`src/rtl/whitening_pkg.sv`:
```
// Shared types and constants for the whitening transmitter and its scrambler.
package whitening_pkg;

    // Transmit FSM states; ST_PRE is only reachable in builds with the preamble feature.
    typedef enum logic [1:0] {
        ST_IDLE = 2'd0,
        ST_PRE  = 2'd1,
        ST_DATA = 2'd2,
        ST_END  = 2'd3
    } state_t;

    localparam int LFSR_W         = 7;
    localparam int TAP_HI         = 6;
    localparam int TAP_LO         = 3;
    localparam int BIT_PERIOD_DEF = 50;
    localparam int CNT_W_DEF      = 16;

    // One self-synchronous scrambler output bit for data bit d against state s.
    function automatic logic whiten_bit(input logic d, input logic [LFSR_W-1:0] s);
        return d ^ s[TAP_HI] ^ s[TAP_LO];
    endfunction

endpackage

```
`src/rtl/whitening_lfsr.sv`:
```
// Self-synchronous 7-bit scrambler step. i_clear makes the current step see an
// all-zero state, so a frame's first bit can be scrambled on the same cycle the
// state is cleared. The scrambled bit is shifted in, which is what lets a
// receiver run the inverse with the same structure.
module whitening_lfsr
    import whitening_pkg::*;
(
    input  logic i_clk,
    input  logic i_rst_n,
    input  logic i_clear,
    input  logic i_step,
    input  logic i_d,
    output logic o_out
);

    logic [LFSR_W-1:0] r_state;
    logic [LFSR_W-1:0] w_eff;

    // Effective state for this cycle and the scrambled output bit.
    always_comb begin
        w_eff = i_clear ? '0 : r_state;
        o_out = whiten_bit(i_d, w_eff);
    end

    // Advance on step, otherwise just commit any clear.
    always_ff @(posedge i_clk) begin
        if (!i_rst_n) begin
            r_state <= '0;
        end else if (i_step) begin
            r_state <= {w_eff[LFSR_W-2:0], o_out};
        end else begin
            r_state <= w_eff;
        end
    end

endmodule

```
`src/rtl/whitening_tx.sv`:
```
// Whitening serial transmitter: accepts bytes on a valid/ready port, scrambles
// them and sends each bit LSB first for BIT_PERIOD clocks with trigger_out
// framing the data bits. A one-byte holding register lets consecutive bytes of
// a frame run without a gap.
// Optional feature: define WHITEN_PREAMBLE_EN to send an unwhitened PREAMBLE
// byte (flagged by preamble_out) before the first data bit of every frame.
//
// Handshake: a byte transfers on a posedge where tx_valid && tx_ready; tx_ready
// is registered and never depends on tx_valid; while tx_ready is low the
// source must hold tx_data/tx_last/tx_valid stable.
module whitening_tx
    import whitening_pkg::*;
#(
    parameter int BIT_PERIOD = BIT_PERIOD_DEF,
    parameter int CNT_W      = CNT_W_DEF
`ifdef WHITEN_PREAMBLE_EN
    ,
    parameter logic [7:0] PREAMBLE = 8'hAA
`endif
) (
    input  logic       clock,
    input  logic       reset,
    input  logic [7:0] tx_data,
    input  logic       tx_valid,
    input  logic       tx_last,
    output logic       tx_ready,
    output logic       output_data,
    output logic       trigger_out,
    output logic       preamble_out,
    output logic       busy,
    output logic       done,
    output logic       underrun,
    output logic [1:0] dbg_state
);

    state_t           r_state;
    state_t           w_state_nxt;
    logic [CNT_W-1:0] r_period_cnt, w_period_nxt;
    logic [2:0]       r_bit_cnt, w_bit_nxt;
    logic [7:0]       r_shift, w_shift_nxt;
    logic             r_cur_last, w_cur_last_nxt;
    logic [7:0]       r_hold, w_hold_nxt;
    logic             r_hold_last, w_hold_last_nxt;
    logic             r_hold_valid, w_hold_valid_nxt;
    logic             r_tx_ready, w_ready_nxt;
    logic             r_out_data, w_out_nxt;
    logic             r_trigger, w_trig_nxt;
    logic             r_done, w_done_nxt;
    logic             r_underrun, w_underrun_nxt;
`ifdef WHITEN_PREAMBLE_EN
    logic             r_preamble, w_pre_nxt;
`endif

    logic       w_accept;
    logic       w_period_wrap;
    logic       w_next_avail;
    logic [7:0] w_next_byte;
    logic       w_next_last;
    logic       w_lfsr_clear;
    logic       w_lfsr_step;
    logic       w_lfsr_d;
    logic       w_lfsr_out;

    whitening_lfsr u_lfsr (
        .i_clk   (clock),
        .i_rst_n (reset),
        .i_clear (w_lfsr_clear),
        .i_step  (w_lfsr_step),
        .i_d     (w_lfsr_d),
        .o_out   (w_lfsr_out)
    );

    // Handshake and next-byte source; a byte arriving on the cycle it is needed bypasses the holding register.
    always_comb begin
        w_accept      = tx_valid & r_tx_ready;
        w_period_wrap = (r_period_cnt == CNT_W'(BIT_PERIOD - 1));
        w_next_avail  = r_hold_valid | w_accept;
        w_next_byte   = r_hold_valid ? r_hold : tx_data;
        w_next_last   = r_hold_valid ? r_hold_last : tx_last;
    end

    // Scrambler input: the bit that will be driven next; state reads as zero outside DATA.
    always_comb begin
        w_lfsr_clear = (r_state != ST_DATA);
        w_lfsr_d     = 1'b0;
        case (r_state)
            ST_IDLE: w_lfsr_d = tx_data[0];
`ifdef WHITEN_PREAMBLE_EN
            ST_PRE:  w_lfsr_d = r_shift[0];
`endif
            ST_DATA: w_lfsr_d = (r_bit_cnt == 3'd7) ? w_next_byte[0] : r_shift[1];
            default: w_lfsr_d = 1'b0;
        endcase
    end

    // Next state, counters, data registers and registered outputs.
    always_comb begin
        w_state_nxt      = r_state;
        w_period_nxt     = r_period_cnt;
        w_bit_nxt        = r_bit_cnt;
        w_shift_nxt      = r_shift;
        w_cur_last_nxt   = r_cur_last;
        w_hold_nxt       = r_hold;
        w_hold_last_nxt  = r_hold_last;
        w_hold_valid_nxt = r_hold_valid;
        w_out_nxt        = r_out_data;
        w_trig_nxt       = r_trigger;
        w_done_nxt       = 1'b0;
        w_underrun_nxt   = 1'b0;
        w_lfsr_step      = 1'b0;
        w_ready_nxt      = 1'b0;
`ifdef WHITEN_PREAMBLE_EN
        w_pre_nxt        = r_preamble;
`endif

        case (r_state)
            ST_IDLE: begin
                w_out_nxt  = 1'b0;
                w_trig_nxt = 1'b0;
                if (w_accept) begin
                    w_shift_nxt    = tx_data;
                    w_cur_last_nxt = tx_last;
                    w_period_nxt   = '0;
                    w_bit_nxt      = '0;
`ifdef WHITEN_PREAMBLE_EN
                    w_state_nxt    = ST_PRE;
                    w_out_nxt      = PREAMBLE[0];
                    w_pre_nxt      = 1'b1;
`else
                    w_state_nxt    = ST_DATA;
                    w_lfsr_step    = 1'b1;
                    w_out_nxt      = w_lfsr_out;
                    w_trig_nxt     = 1'b1;
`endif
                end
            end

`ifdef WHITEN_PREAMBLE_EN
            ST_PRE: begin
                if (w_accept) begin
                    w_hold_nxt       = tx_data;
                    w_hold_last_nxt  = tx_last;
                    w_hold_valid_nxt = 1'b1;
                end
                if (!w_period_wrap) begin
                    w_period_nxt = r_period_cnt + CNT_W'(1);
                end else begin
                    w_period_nxt = '0;
                    if (r_bit_cnt != 3'd7) begin
                        w_bit_nxt = r_bit_cnt + 3'd1;
                        w_out_nxt = PREAMBLE[r_bit_cnt + 3'd1];
                    end else begin
                        // Hand over to the first data bit with no idle cycle.
                        w_state_nxt = ST_DATA;
                        w_bit_nxt   = '0;
                        w_pre_nxt   = 1'b0;
                        w_trig_nxt  = 1'b1;
                        w_lfsr_step = 1'b1;
                        w_out_nxt   = w_lfsr_out;
                    end
                end
            end
`endif

            ST_DATA: begin
                if (w_accept) begin
                    w_hold_nxt       = tx_data;
                    w_hold_last_nxt  = tx_last;
                    w_hold_valid_nxt = 1'b1;
                end
                if (!w_period_wrap) begin
                    w_period_nxt = r_period_cnt + CNT_W'(1);
                end else begin
                    w_period_nxt = '0;
                    if (r_bit_cnt != 3'd7) begin
                        w_bit_nxt   = r_bit_cnt + 3'd1;
                        w_shift_nxt = {1'b0, r_shift[7:1]};
                        w_lfsr_step = 1'b1;
                        w_out_nxt   = w_lfsr_out;
                    end else if (r_cur_last) begin
                        w_state_nxt = ST_END;
                        w_trig_nxt  = 1'b0;
                        w_out_nxt   = 1'b0;
                        w_done_nxt  = 1'b1;
                    end else if (w_next_avail) begin
                        // Seamless continuation: scrambler keeps running across bytes.
                        w_bit_nxt        = '0;
                        w_shift_nxt      = w_next_byte;
                        w_cur_last_nxt   = w_next_last;
                        w_hold_valid_nxt = 1'b0;
                        w_lfsr_step      = 1'b1;
                        w_out_nxt        = w_lfsr_out;
                    end else begin
                        w_state_nxt    = ST_IDLE;
                        w_trig_nxt     = 1'b0;
                        w_out_nxt      = 1'b0;
                        w_underrun_nxt = 1'b1;
                    end
                end
            end

            ST_END: begin
                w_state_nxt = ST_IDLE;
                w_trig_nxt  = 1'b0;
                w_out_nxt   = 1'b0;
            end

            default: begin
                w_state_nxt = ST_IDLE;
                w_trig_nxt  = 1'b0;
                w_out_nxt   = 1'b0;
            end
        endcase

        // A byte queued behind a last byte would belong to the next frame,
        // so the holding register is closed once the current byte is last.
        case (w_state_nxt)
            ST_IDLE: w_ready_nxt = 1'b1;
            ST_END:  w_ready_nxt = 1'b0;
            default: w_ready_nxt = !w_hold_valid_nxt && !w_cur_last_nxt;
        endcase
    end

    // FSM state register.
    always_ff @(posedge clock) begin
        if (!reset) begin
            r_state <= ST_IDLE;
        end else begin
            r_state <= w_state_nxt;
        end
    end

    // Datapath and registered outputs.
    always_ff @(posedge clock) begin
        if (!reset) begin
            r_period_cnt <= '0;
            r_bit_cnt    <= '0;
            r_shift      <= '0;
            r_cur_last   <= 1'b0;
            r_hold       <= '0;
            r_hold_last  <= 1'b0;
            r_hold_valid <= 1'b0;
            r_tx_ready   <= 1'b0;
            r_out_data   <= 1'b0;
            r_trigger    <= 1'b0;
            r_done       <= 1'b0;
            r_underrun   <= 1'b0;
`ifdef WHITEN_PREAMBLE_EN
            r_preamble   <= 1'b0;
`endif
        end else begin
            r_period_cnt <= w_period_nxt;
            r_bit_cnt    <= w_bit_nxt;
            r_shift      <= w_shift_nxt;
            r_cur_last   <= w_cur_last_nxt;
            r_hold       <= w_hold_nxt;
            r_hold_last  <= w_hold_last_nxt;
            r_hold_valid <= w_hold_valid_nxt;
            r_tx_ready   <= w_ready_nxt;
            r_out_data   <= w_out_nxt;
            r_trigger    <= w_trig_nxt;
            r_done       <= w_done_nxt;
            r_underrun   <= w_underrun_nxt;
`ifdef WHITEN_PREAMBLE_EN
            r_preamble   <= w_pre_nxt;
`endif
        end
    end

    assign tx_ready     = r_tx_ready;
    assign output_data  = r_out_data;
    assign trigger_out  = r_trigger;
    assign busy         = (r_state != ST_IDLE);
    assign done         = r_done;
    assign underrun     = r_underrun;
    assign dbg_state    = r_state;
`ifdef WHITEN_PREAMBLE_EN
    assign preamble_out = r_preamble;
`else
    assign preamble_out = 1'b0;
`endif

endmodule
```
`config.mk`:
```
export PLATFORM = ihp-sg13g2
export DESIGN_NAME = whitening_tx
export DESIGN_NICKNAME = d
export VERILOG_FILES = /design/src/rtl/whitening_pkg.sv /design/src/rtl/whitening_lfsr.sv /design/src/rtl/whitening_tx.sv
export SDC_FILE = /design/constraint.sdc
export NUM_CORES = 1
export LEC_CHECK = 0
export BUFFER_PORTS_ARGS = -buffer_cell sg13g2_buf_2
export CORE_MARGIN = 20
export CORE_UTILIZATION = 40
export CTS_CLUSTER_DIAMETER = 40
export DETAILED_ROUTE_END_ITERATION = 8
export PLACE_DENSITY = 0.56
export SLEW_MARGIN = 20
export SYNTH_ARGS = -nofsm -noshare
export SYNTH_HDL_FRONTEND = slang
export SYNTH_SLANG_ARGS = --single-unit
```
`constraint.sdc`:
```
create_clock -name clock -period 2.4 [get_ports clock]
set_input_delay 0.12 -clock clock [delete_from_list [all_inputs] [get_ports clock]]
set_output_delay 0.12 -clock clock [all_outputs]
set_load 0.01 [all_outputs]
```
Word level (Yosys, flattened, before mapping)
Cells that the tools add are included.
{"block": "classes", "n_addsub": 2, "eq_ne": 12, "mux": 59, "bitwise": 7, "n_reduce_logical": 13}
{"cell": "8-bit two-way mux", "count": 6}
{"cell": "16-bit two-way mux", "count": 2}
{"cell": "16-bit one-hot mux with 2 select lines", "count": 1}
{"cell": "1-bit two-way mux", "count": 29}
{"cell": "16-bit by 1-bit adder with 16-bit output (second input constant)", "count": 1}
{"cell": "16-bit by 6-bit equality test with 1-bit output (second input constant)", "count": 1}
{"cell": "8-bit one-hot mux with 2 select lines", "count": 1}
{"cell": "3-bit two-way mux", "count": 5}
{"cell": "7-bit two-way mux", "count": 2}
{"cell": "3-bit inequality test (second input constant)", "count": 4}
{"cell": "1-bit one-hot mux with 2 select lines", "count": 6}
{"cell": "2-bit two-way mux", "count": 5}
{"cell": "2-bit inequality test (second input constant)", "count": 4}
{"cell": "3-bit one-hot mux with 2 select lines", "count": 1}
{"cell": "5-bit AND reduction", "count": 1}
{"cell": "5-bit OR reduction", "count": 1}
{"cell": "2-bit equality test (second input constant)", "count": 2}
{"cell": "2-bit logical NOT", "count": 2}
{"cell": "2-bit one-hot mux with 2 select lines", "count": 1}
{"cell": "2-bit AND reduction", "count": 2}
{"cell": "2-bit nonzero test", "count": 2}
{"cell": "4-bit OR reduction", "count": 1}
{"cell": "3-bit by 1-bit adder with 3-bit output (second input constant)", "count": 1}
{"cell": "3-bit equality test (second input constant)", "count": 1}
{"cell": "7 further kinds", "count": 11}
{"block": "word_totals", "ff_bits": 52, "inputBits": 12, "output_inout_bits": 9, "word_cells": 107}

Logic depth before layout (Yosys ltp)
Gate-level depths: netlist of run 1.
{"block": "depth", "ltp_word": 10, "mapped_depth": 9, "ltp_nobuf": 6}

Cells and area by module
From an unflattened synthesis of run 1, not the netlist that was laid out.
{"block": "hier_totals", "cells_unflattened": 334, "hier_area_um2": 5230.7}
{"mod": "whitening_tx", "n_inst": 1, "cells_each": 295, "area_per_inst_um2": 4588.4, "seq_area_each_um2": 2155.5}
{"mod": "whitening_lfsr", "n_inst": 1, "cells_each": 39, "area_per_inst_um2": 642.3, "seq_area_each_um2": 342.9}

Worst setup path before layout of run 1
No wires, ideal clock.
{"block": "synth_path", "path_type": "register -> register", "startpoint": "register r_period_cnt[1]", "endpoint": "register r_period_cnt[15]", "setup_ns": 0.119, "arrival_time_ns": 1.209, "required_time_ns": 2.281, "path_slack_ns": 1.072, "stages_incl_launch_ff": 10, "n_path_buf": 3, "synth_period_minus_slack_ns": 1.328, "cell_sequence": "dfrbpq_1 and3_1 buf_2 and4_1 buf_2 and3_1 buf_2 nand4_1 a21o_1 a21o_1"}
{"block": "synth_via", "elab_chain_cells": 3}
{"item": "start, declared", "line": "whitening_tx.sv:38", "rtl": "logic [CNT_W-1:0] r_period_cnt, w_period_nxt;"}
{"item": "start signal, assigned", "line": "whitening_tx.sv:252", "rtl": "r_period_cnt <= w_period_nxt;"}
{"item": "16-bit by 1-bit adder with 16-bit output / 16-bit by 6-bit equality test with 1-bit output (equally long branches)", "line": "whitening_tx.sv:172, whitening_tx.sv:76"}
{"item": "16-bit two-way mux (*)", "line": "whitening_tx.sv:171", "rtl": "if (!w_period_wrap) begin"}
{"item": "16-bit one-hot mux with 2 select lines (*)", "line": "whitening_tx.sv:116", "rtl": "case (r_state)"}
Every way passes the cells marked *; elsewhere a longest branch is shown, timed or not.
A chain may end at the register's enable or synchronous reset.

Worst setup path after layout of run 1
{"block": "layout_path", "startpoint": "register r_period_cnt[9]", "endpoint": "register u_lfsr.r_state[0]"}
{"block": "layout_via", "elab_chain_cells": 4}
{"item": "16-bit by 6-bit equality test with 1-bit output", "line": "whitening_tx.sv:76", "rtl": "w_period_wrap = (r_period_cnt == CNT_W'(BIT_PERIOD - 1));"}
{"item": "1-bit two-way mux", "line": "whitening_tx.sv:171"}
{"item": "1-bit one-hot mux with 2 select lines", "line": "whitening_tx.sv:116"}
{"item": "7-bit two-way mux", "line": "whitening_lfsr.sv:29", "rtl": "end else if (i_step) begin"}
{"item": "end signal, assigned", "line": "whitening_lfsr.sv:30", "rtl": "r_state <= {w_eff[LFSR_W-2:0], o_out};"}
{"item": "end signal, assigned", "line": "whitening_lfsr.sv:32", "rtl": "r_state <= w_eff;"}
{"item": "end, declared", "line": "whitening_lfsr.sv:16", "rtl": "logic [LFSR_W-1:0] r_state;"}
Every way passes these cells.

==> results of run 1 <==
## worst paths after layout
check,startpoint,endpoint,slack [ps],depth (start not counted)
min,tx_data[4],r_hold[4]$_SDFFE_PN0P_,70,3
max,r_period_cnt[9]$_SDFFE_PN0P_,u_lfsr.r_state[0]$_SDFF_PN0_,650,7
max reg2reg,r_period_cnt[9]$_SDFFE_PN0P_,u_lfsr.r_state[0]$_SDFF_PN0_,650,7
min reg2reg,output_data$_SDFFE_PN0P_,output_data$_SDFFE_PN0P_,300,2
## worst reg2reg max path: stages, from the launching register on
cell	delay, ps
dfrbpq_1	230
nor4_2	180
nand4_1	280
nor4_2	300
or2_1	210
buf_1	210
nand3_1	150
o21ai_1	60
## logic make-up after synthesis
group	Yosys count
AND/OR/NAND/NOR	117
AO/OA/AOI/OAI	97
flip-flops	51
buffers and inverters	32
multiplexers	3
XOR/XNOR	2
other	2
## cell usage in the layout, fill, tap and decap left out, types with 3 or more instances in the layout
| cell | instances |
|---|---|
| a21o_1 | 5 |
| a21oi_1 | 35 |
| a221oi_1 | 9 |
| a22oi_1 | 9 |
| and2_1 | 8 |
| and3_1 | 7 |
| buf_1 | 18 |
| buf_2 | 19 |
| buf_4 | 9 |
| dfrbpq_1 | 51 |
| inv_1 | 19 |
| mux2_1 | 3 |
| nand2_1 | 30 |
| nand3_1 | 11 |
| nand4_1 | 5 |
| nor2_1 | 35 |
| nor4_1 | 3 |
| o21ai_1 | 37 |
| or2_1 | 3 |
| tiehi | 51 |
## state kept, by name, indices dropped and copies added, names as in the netlist, 2 cells and up
register        flops
r_bit_cnt           3
u_lfsr.r_state      7
r_hold              8
r_shift             7
r_period_cnt       16
dbg_state           2
## area by class of cell
| class | count | area share |
|---|---|---|
| Tie cell | 52 | 0.0685 |
| Multi-Input combinational cell | 219 | 0.380 |
| Inverter | 14 | 0.0138 |
| Sequential cell | 51 | 0.454 |
| Clock buffer | 9 | 0.0237 |
| Timing Repair Buffer | 37 | 0.0550 |
| Clock inverter | 5 | 0.00494 |
## power by group
part           total, mW  internal, mW  switching, mW
clock              0.335         0.145          0.190
sequential          1.18          1.17         0.0103
combinational      0.114        0.0359         0.0782
total               1.63          1.35          0.279
## layer usage
| layer | global-route usage | vias to the layer above |
|---|---|---|
| Metal5 | 0 | - |
| Metal4 | 0 | 0 |
| Metal3 | 0.0939 | 22 |
| Metal2 | 0.141 | 1002 |
| Metal1 | - | 1215 |
==> results by group, run 1 <==
Run status
  – Status: complete, no violations

Yosys
  – Synthesized flop and latch total: 51
  – Area leader, netlist: dfrbpq_1
  – XOR/XNOR share of the synthesized area: 0.00594
  – Top FF cell, synth: dfrbpq_1
  – Area fraction in compound gates after synthesis: 0.199
  – Post-synthesis mux area share: 0.0111
  – Seq/Total Area, Yosys: 0.511
  – Mapped Cells: 304
  – Most frequent cell after synthesis: dfrbpq_1
  – Syn avg cell area: 16.1 um^2
  – Synth warn: 1
  – Cell variety after synth: 34
  – Synth Cell Area: 4890 um^2
  – Main combinational cell family by area after synthesis: simple AND/OR/NAND/NOR gates
  – Top post-synthesis cells by area: dfrbpq_1 (51%), o21ai_1 (6.9%), a21oi_1 (6.5%), nor2_1 (5.2%), nand2_1 (4.5%)
  – Simple-Gate Fraction of Synth Area: 0.212
  – Post-synth top cells: dfrbpq_1 (51), o21ai_1 (37), a21oi_1 (35), nor2_1 (35), nand2_1 (30)
  – Top cell type's share of synthesized area: 0.511

Critical path
  – WP data arrival: 1860 ps
  – Most frequent CP cell: nor4_2
  – Worst EP required: 2510 ps
  – Worst-path maximum fanout: 7
  – CP peak stage delay: 300 ps
  – Critical Path Source Type: flip-flop
  – CP top delay family: simple AND/OR/NAND/NOR gates
  – Slowest-stage cell, CP: nor4_2
  – Critical path cell sequence: nor4_2 > nand4_1 > nor4_2 > or2_1 > buf_1 > nand3_1 > o21ai_1
  – WS Path Type: flip-flop to flip-flop
  – CP bufs+invs: 1
  – Crit end category: flip-flop

Final layout
  – Antenna diode count: 0
  – Share of cells above drive strength 1: 0.0956
  – Final Util: 0.473
  – Footprint of the multi-input gates: 2090 um^2
  – FF/Latch Area: 2500 um^2
  – Post-route cell area: 5510 um^2
  – Non-filler instance count after layout: 387
  – Area Growth Syn to Fin: 12.7%
  – # fillers: 731
  – NumNets Final: 396

Die
  – Num tapcells: 0
  – Die W: 151 um
  – IO Pins: 21
  – Core ar.: between 10000 and 15000 um^2
  – Std-Cell Rows: 28
  – Die Y: 151 um
  – Initial Utilization: 0.420
  – Die ar.: between 20000 and 25000 um^2

Timing
  – Worst-margin pin slew: 389 ps
  – Final worst setup slack: 648 ps
  – Max-slew headroom: 0.845
  – Hold_ws: 66.6 ps
  – Slew Limit Fails: 0
  – RSZ-0062 raised after global routing: no
  – Final setup viols: 0
  – Setup TNS Final: 0 ps
  – Min Clock Period, post-route: 1750 ps
  – Tcrit/Tclk final: 0.730
  – Max-fanout violation count: 0
  – Final hold vios: 0
  – Highest Clock Rate: roughly 570 MHz
  – Clk_skew: between 6 and 7 ps

Clocking
  – Post_cts resized: 0
  – Hold-fix buffers at CTS: 0
  – CTS tree: done
  – Clock Sinks: 51
  – CTS Buffer Depth: 2
  – Clk Latency, worst-skew pair: roughly 230 ps
  – Clk root buf: buf_4
  – CTS clk-pin slew, worst paths: 50 ps
  – Post-CTS Setup Repair Bufs: 0
  – Max H-tree Level: 3
  – TritonCTS buffer count: 9

Routing
  – Detailed Route WL: 8810 um
  – 1st-iter DRT viols: between 100 and 150
  – Top Layer Used: Metal4
  – Metal4 routed wirelength: 101 um
  – Vias/cell: 5.79
  – WL Metal2: 4570 um
  – Wirelength per Cell: roughly 23 um
  – DR vias: between 2000 and 2500
  – Antenna Nets Post-Route: 0
  – DRC errors left: 0
  – Routed Metal3 length: between 4000 and 5000 um
  – Pre-antenna DRT Iters: 4

Hold path
  – Worst min path class: input pin to flip-flop

Global routing
  – Largest net degree at the start of global routing: 9
  – Number of global-route vias before repair: 2339
  – Gr usage total: 0.0573
  – First-pass GRT wire length: roughly 15000 um
  – Global route overflow: 0
  – Initial antenna violation count: 0

Place
  – Input/output buffers: 19
  – Placed cell areas: 5350 um^2
  – Dpl ws: 678 ps
  – Final HPWL DP: 6600 um
  – Dpl cells: roughly 370
  – Gpl congestion: 0.474

Pwr
  – Lkg Pwr: 391 nW
  – Pwr/cell area: 296 nW/um^2
  – Worst vdd ir: 0.00358 V
  – Design Power: 1.63 mW

Flow run
  – Max-cap violations: 0
(Power assumes the default switching activity.)
==> run 2: changes to the inputs <==
--- a/config.mk
+++ b/config.mk
@@ -10,7 +10,7 @@
 export CORE_UTILIZATION = 40
 export CTS_CLUSTER_DIAMETER = 40
 export DETAILED_ROUTE_END_ITERATION = 8
-export PLACE_DENSITY = 0.56
+export PLACE_DENSITY = 0.58
 export SLEW_MARGIN = 20
 export SYNTH_ARGS = -nofsm -noshare
 export SYNTH_HDL_FRONTEND = slang
==> constraint.sdc (replaced) <==
create_clock -name clock -period 1.6 [get_ports clock]
set_input_delay 0.08 -clock clock [delete_from_list [all_inputs] [get_ports clock]]
set_output_delay 0.08 -clock clock [all_outputs]
set_load 0.01 [all_outputs]
==> run 2 against run 1 <==
Setup slack got worse by 510 ps. Via count increased by 1.1%. Critical path type unchanged. Sequential power increased by 50%. Total power increased by 50%. Worst hold slack got worse by 44 ps.
==> results by group, run 2 (synthesis results as in run 1) <==
Flow run
  – Max-cap violations: 0 (unchanged)

Final layout
  – Largest Register: r_period_cnt
  – NumNets Final: 408 (+3.0%)
  – Largest register FFs: 16 (unchanged)
  – Largest registers: r_period_cnt (16), r_hold (8)
  – Antenna diode count: 0 (unchanged)
  – Share of cells above drive strength 1: 0.100 (+0.00464)
  – Area Growth Syn to Fin: 14.9%
  – Most frequent cells in the layout: dfrbpq_1 (51), tiehi (51), o21ai_1 (37)
  – Post-route cell area: 5620 um^2 (+2.0%)

Pwr
  – Design Power: 2.45 mW (+50%)
  – Pwr/cell area: 436 nW/um^2 (+47%)
  – Lkg Pwr: 388 nW (-0.87%)
  – Worst vdd ir: 0.00518 V (+45%)

Die
  – Die W: 151 um (unchanged)
  – Die Y: 151 um (unchanged)
  – Std-Cell Rows: 28 (unchanged)
  – Num tapcells: 0 (unchanged)
  – Initial Utilization: 0.420 (unchanged)
  – IO Pins: 21 (unchanged)
  – Die ar.: 22700 um^2 (unchanged)
  – Core ar.: 11600 um^2 (unchanged)

Global routing
  – GR Layer Usage Metal2: 0.133 (-0.00807)
  – Layer carrying the most global-route usage: Metal2
  – First-pass GRT wire length: 14500 um (-0.25%)
  – Number of global-route vias before repair: 2411 (+3.1%)
  – Metal4 Use GR: 0 (unchanged)
  – Gr usage total: 0.0573 (about the same)
  – Global route overflow: 0 (unchanged)
  – Largest net degree at the start of global routing: 9 (unchanged)
  – GR Metal3 Demand/Resource: 0.0999 (+0.00602)
  – Initial antenna violation count: 0 (unchanged)

Routing
  – Detailed Route WL: 8770 um (-0.44%)
  – Vias/cell: 5.67 (-2.0%)
  – Wirelength per Cell: 22.0 um (-3.4%)
  – DR vias: 2263 (+1.1%)
  – Pre-antenna DRT Iters: 4 (unchanged)
  – Metal4 routed wirelength: 80 um (-21%)
  – DRC errors left: 0 (unchanged)
  – Antenna Nets Post-Route: 0 (unchanged)
  – Routed Metal3 length: 4220 um (+2.0%)
  – 1st-iter DRT viols: 112 (-15%)
  – WL Metal2: 4450 um (-2.7%)

Place
  – Final HPWL DP: 6710 um (+1.7%)
  – Placed cell areas: 5430 um^2 (+1.4%)
  – Gpl congestion: 0.473 (about the same)
  – Input/output buffers: 19 (unchanged)

Timing
  – Max-fanout violation count: 0 (unchanged)
  – Max-slew headroom: 0.883 (+0.0379)
  – Setup TNS Final: 0 ps (unchanged)
  – Clk_skew: 5.08 ps (-1.59 ps)
  – Worst-margin pin slew: 294 ps (-95.0 ps)
  – Highest Clock Rate: 685 MHz (+20%)
  – Final setup viols: 0 (unchanged)
  – Final hold vios: 0 (unchanged)
  – RSZ-0062 raised after global routing: no
  – Tcrit/Tclk final: 0.912 (+0.182)
  – Min Clock Period, post-route: 1460 ps (-292 ps)
  – Slew Limit Fails: 0 (unchanged)

Critical path
  – Most frequent CP cell: nor4_2
  – Worst EP required: 1710 ps (-800 ps)
  – Slowest-stage cell, CP: nor4_2
  – Critical path cell sequence: nor4_2 > nand4_1 > nor4_2 > or2_2 > buf_2 > nand2_1 > a21oi_1
  – WP data arrival: 1570 ps (-290 ps)
  – Critical Path Source Type: flip-flop
  – Crit end category: flip-flop
  – WS Path Type: flip-flop to flip-flop
  – Worst-path maximum fanout: 7 (unchanged)
  – CP peak stage delay: 240 ps (-60 ps)

Clocking
  – Max H-tree Level: 3 (unchanged)
  – CTS clk-pin slew, worst paths: 50 ps (about the same)
  – Clk Latency, worst-skew pair: 240 ps (about the same)
  – CTS tree: done
  – Clk root buf: buf_4
  – CTS Buffer Depth: 2 (unchanged)
  – Clock Sinks: 51 (unchanged)
  – TritonCTS buffer count: 9 (unchanged)

Hold path
  – Worst min path class: input pin to flip-flop

Run status
  – Status: complete, no violations
[run 2: repair_timing]
action / in CTS / in global routing
endpoints found under the setup margin: 0 / 3
gates resized for setup: 0 / 1
hold buffers: 0 / 2
hold endpoints to repair: 0 / 2
setup buffers: 0 / 0
[run 2: power by group]
part	internal [mW]	switching (mW)
logic	0.0587	0.116
clock network	0.217	0.285
registers	1.76	0.0175
total	2.03	0.419
[run 2: final cells by class]
| cell class | instances | area (um^2) |
|---|---|---|
| Clock buffer | 9 | 131 |
| Clock inverter | 5 | 27.2 |
| Fill cell | 726 | 6020 |
| Inverter | 14 | 76.2 |
| Multi-Input combinational cell | 219 | 2100 |
| Sequential cell | 51 | 2500 |
| Tie cell | 52 | 377 |
| Timing Repair Buffer | 49 | 412 |
[run 2: worst max-delay path: cells and delay by family, from the launching register on]
kind | cells | cell delay (ps)
buffers and inverters | 1 | 140
AOI/OAI and AO/OA | 1 | 70
DFF | 1 | 230
and+or+nand+nor | 5 | 890
[run 2: final timing paths]
kind	from	end	slack, ps	depth (start not counted)
worst max-delay path	r_period_cnt[9]$_SDFFE_PN0P_	u_lfsr.r_state[3]$_SDFF_PN0_	140	7
worst min-delay path	tx_data[3]	r_hold[3]$_SDFFE_PN0P_	20	3
worst max register to register	r_period_cnt[9]$_SDFFE_PN0P_	u_lfsr.r_state[3]$_SDFF_PN0_	140	7
worst min register to register	u_lfsr.r_state[1]$_SDFF_PN0_	u_lfsr.r_state[1]$_SDFF_PN0_	300	2
[run 2: per-stage QoR]
step | hold WS, ps | cells | utilization | worst slack (ps)
global placement | 263 | 383 | 0.466 | 219
finish | 22.7 | 399 | 0.483 | 140
detailed placement | 266 | 383 | 0.466 | 162
floorplan | 186 | 354 | - | 272
CTS | 8.13 | 397 | 0.480 | 103
global route | 9.42 | 399 | 0.483 | 16.9
[run 2: routing by layer]
| layer | share of wire | vias to the layer above |
|---|---|---|
| Metal5 | 0.0027 | - |
| Metal4 | 0.0091 | 5 |
| Metal3 | 0.48 | 19 |
| Metal2 | 0.51 | 998 |
| Metal1 | - | 1241 |
==> run 3: changes to the inputs <==
--- a/config.mk
+++ b/config.mk
@@ -11,6 +11,7 @@
 export CTS_CLUSTER_DIAMETER = 40
 export DETAILED_ROUTE_END_ITERATION = 8
 export PLACE_DENSITY = 0.58
+export SETUP_SLACK_MARGIN = 0.15
 export SLEW_MARGIN = 20
 export SYNTH_ARGS = -nofsm -noshare
 export SYNTH_HDL_FRONTEND = slang
==> run 3 against run 2 <==
Non-clock buffer count is 8 higher. Sequential share of layout area fell by 0.75 points. Combinational power rose by 5%. Sequential power about the same. Clock power is essentially flat. Register-to-register slack gained 60 ps. Cell count increased by 2.0%. Count of clock-buffer cells in the layout did not move. Critical path depth up 1. Design area increased by 2.0%. First-iteration DRC count increased by 21%. Worst hold slack worse by 1.3 ps.
==> results by group, run 3 (synthesis results as in run 1) <==
Pwr
  – Design Power: 2.46 mW (+0.49%)
  – Worst vdd ir: 0.00524 V (+1.2%)
  – Lkg Pwr: 383 nW (-1.4%)
  – Pwr/cell area: 430 nW/um^2 (-1.5%)

Final layout
  – Most common library cell in the layout ignoring fill and taps: tiehi
  – Most frequent cells in the layout: tiehi (51), dfrbpq_1 (47), o21ai_1 (37)
  – Largest Register: r_period_cnt
  – Share of cells above drive strength 1: 0.118 (+0.0177)
  – Post-route cell area: 5730 um^2 (+2.0%)
  – Non-filler instance count after layout: 407 (+2.0%)
  – Final Util: 0.493 (+0.00967)
  – Largest register FFs: 16 (unchanged)
  – Area Growth Syn to Fin: 17.2%
  – Largest registers: r_period_cnt (16), r_hold (8)
  – NumNets Final: 416 (+2.0%)
  – Antenna diode count: 0 (unchanged)

Routing
  – Pre-antenna DRT Iters: 4 (unchanged)
  – Vias/cell: 5.68 (+0.16%)
  – DR vias: 2312 (+2.2%)
  – Wirelength per Cell: 21.8 um (-0.70%)
  – Antenna Nets Post-Route: 0 (unchanged)
  – Detailed Route WL: 8890 um (+1.3%)
  – DRC errors left: 0 (unchanged)
  – 1st-iter DRT viols: 135 (+21%)

Clocking
  – CTS Buffer Depth: 2 (unchanged)
  – Max H-tree Level: 3 (unchanged)
  – CTS clk-pin slew, worst paths: 50 ps (about the same)
  – TritonCTS buffer count: 9 (unchanged)
  – Clock Sinks: 51 (unchanged)
  – Clk Latency, worst-skew pair: 240 ps (about the same)
  – Clk root buf: buf_4
  – CTS tree: done

Critical path
  – Crit end category: flip-flop
  – CP top delay family: simple AND/OR/NAND/NOR gates
  – CP bufs+invs: 2 (+1)
  – CP peak stage delay: 230 ps (about the same)
  – Reg-to-reg critical path startpoint: r_period_cnt[10]$_SDFFE_PN0P_
  – Worst EP required: 1720 ps (about the same)
  – FF-to-FF End: r_shift[2]$_SDFFE_PN0P_
  – R2r setup slk: 200 ps (+60 ps)
  – Worst-path maximum fanout: 5 (-2)
  – WP data arrival: 1520 ps (-50 ps)
  – WS Path Type: flip-flop to flip-flop
  – Slowest-stage cell, CP: nor4_2
  – R2R cell count: 8 (+1)
  – Critical Path Source Type: flip-flop
  – Critical path cell sequence: nor4_2 > nand4_1 > nor4_2 > or2_2 > buf_1 > buf_1 > o21ai_1 > nor2_1

Timing
  – Final worst setup slack: 200 ps (+59.5 ps)
  – Final setup viols: 0 (unchanged)
  – Tcrit/Tclk final: 0.875 (-0.0372)
  – RSZ-0062 raised after global routing: yes
  – Max-fanout violation count: 0 (unchanged)
  – Clk_skew: 5.85 ps (+0.770 ps)
  – Final hold vios: 0 (unchanged)
  – Setup TNS Final: 0 ps (unchanged)
  – Hold_ws: 21.4 ps (-1.35 ps)
  – Max-slew headroom: 0.877 (-0.00584)
  – Worst-margin pin slew: 309 ps (+14.7 ps)
  – Min Clock Period, post-route: 1400 ps (-59.5 ps)
  – Slew Limit Fails: 0 (unchanged)
  – Highest Clock Rate: 714 MHz (+4.2%)

Place
  – Gpl congestion: 0.473 (unchanged)
  – Dpl ws: 162 ps (unchanged)
  – Dpl cells: 383 (unchanged)
  – Final HPWL DP: 6710 um (unchanged)
  – Input/output buffers: 19 (unchanged)
  – Placed cell areas: 5430 um^2 (unchanged)

Die
  – Core ar.: 11600 um^2 (unchanged)
  – Die Y: 151 um (unchanged)
  – Die ar.: 22700 um^2 (unchanged)
  – Std-Cell Rows: 28 (unchanged)
  – Die W: 151 um (unchanged)
  – IO Pins: 21 (unchanged)
  – Num tapcells: 0 (unchanged)
  – Initial Utilization: 0.420 (unchanged)

Hold path
  – Hold Crit Depth: 3 (unchanged)
  – Hold EP: r_hold[3]$_SDFFE_PN0P_
  – Worst min path class: input pin to flip-flop
  – Hold path start: tx_data[3]

Global routing
  – Global route overflow: 0 (unchanged)
  – First-pass GRT wire length: 14500 um (about the same)
  – Largest net degree at the start of global routing: 9 (unchanged)
  – Number of global-route vias before repair: 2416 (+0.21%)
  – Initial antenna violation count: 0 (unchanged)
  – Gr usage total: 0.0573 (unchanged)

Run status
  – Status: complete, no violations

Flow run
  – Max-cap violations: 0 (unchanged)
==> run 3: worst min-delay path, cell delays in order <==
cell,delay [ps]
buf_2,60
nand2_1,30
a21oi_1,50
==> run 3: metal layers <==
metal | track usage | vias up | routed length [um] | share of wire
Metal2 | 0.133 | 1026 | 4480 | 0.50
Metal3 | 0.0999 | 25 | 4310 | 0.48
Metal4 | 0 | 3 | 88 | 0.0099
Metal1 | - | 1258 | - | -
Metal5 | 0 | - | 4 | 0.00045
==> run 3: report_power, final <==
group / switching [mW] / internal, mW / total [mW]
Sequential: 0.0176 / 1.76 / 1.77
Clock: 0.288 / 0.217 / 0.505
Combinational: 0.120 / 0.0645 / 0.184
==> run 3: final cells by class <==
type                            instances  area [um^2]
Multi-Input combinational cell        219         2130
Sequential cell                        51         2510
Inverter                               14         76.2
Timing Repair Buffer                   57          484
Clock inverter                          5         27.2
Tie cell                               52          377
Fill cell                             722         5900
Clock buffer                            9          131
==> run 3: how the worst max path moves through the flow <==
| stage | startpoint | to | slack (ps) | cells past startpoint |
|---|---|---|---|---|
| global route | r_period_cnt[10]$_SDFFE_PN0P_ | r_shift[2]$_SDFFE_PN0P_ | 90 | 8 |
| finish | r_period_cnt[10]$_SDFFE_PN0P_ | r_shift[2]$_SDFFE_PN0P_ | 200 | 8 |
| global placement | r_period_cnt[9]$_SDFFE_PN0P_ | u_lfsr.r_state[4]$_SDFF_PN0_ | 220 | 7 |
| floorplan | r_period_cnt[1]$_SDFFE_PN0P_ | r_period_cnt[15]$_SDFFE_PN0P_ | 270 | 9 |
| detailed placement | r_period_cnt[9]$_SDFFE_PN0P_ | u_lfsr.r_state[3]$_SDFF_PN0_ | 160 | 7 |
| CTS | r_period_cnt[9]$_SDFFE_PN0P_ | r_shift[1]$_SDFFE_PN0P_ | 170 | 7 |
==> run 3: repair_timing <==
action,4_1_cts,5_1_grt
setup buffers,0,8
pin swaps,2,3
hold buffers,0,2
endpoints found under the setup margin,10,22
gates resized for setup,1,10
hold endpoints to repair,0,2
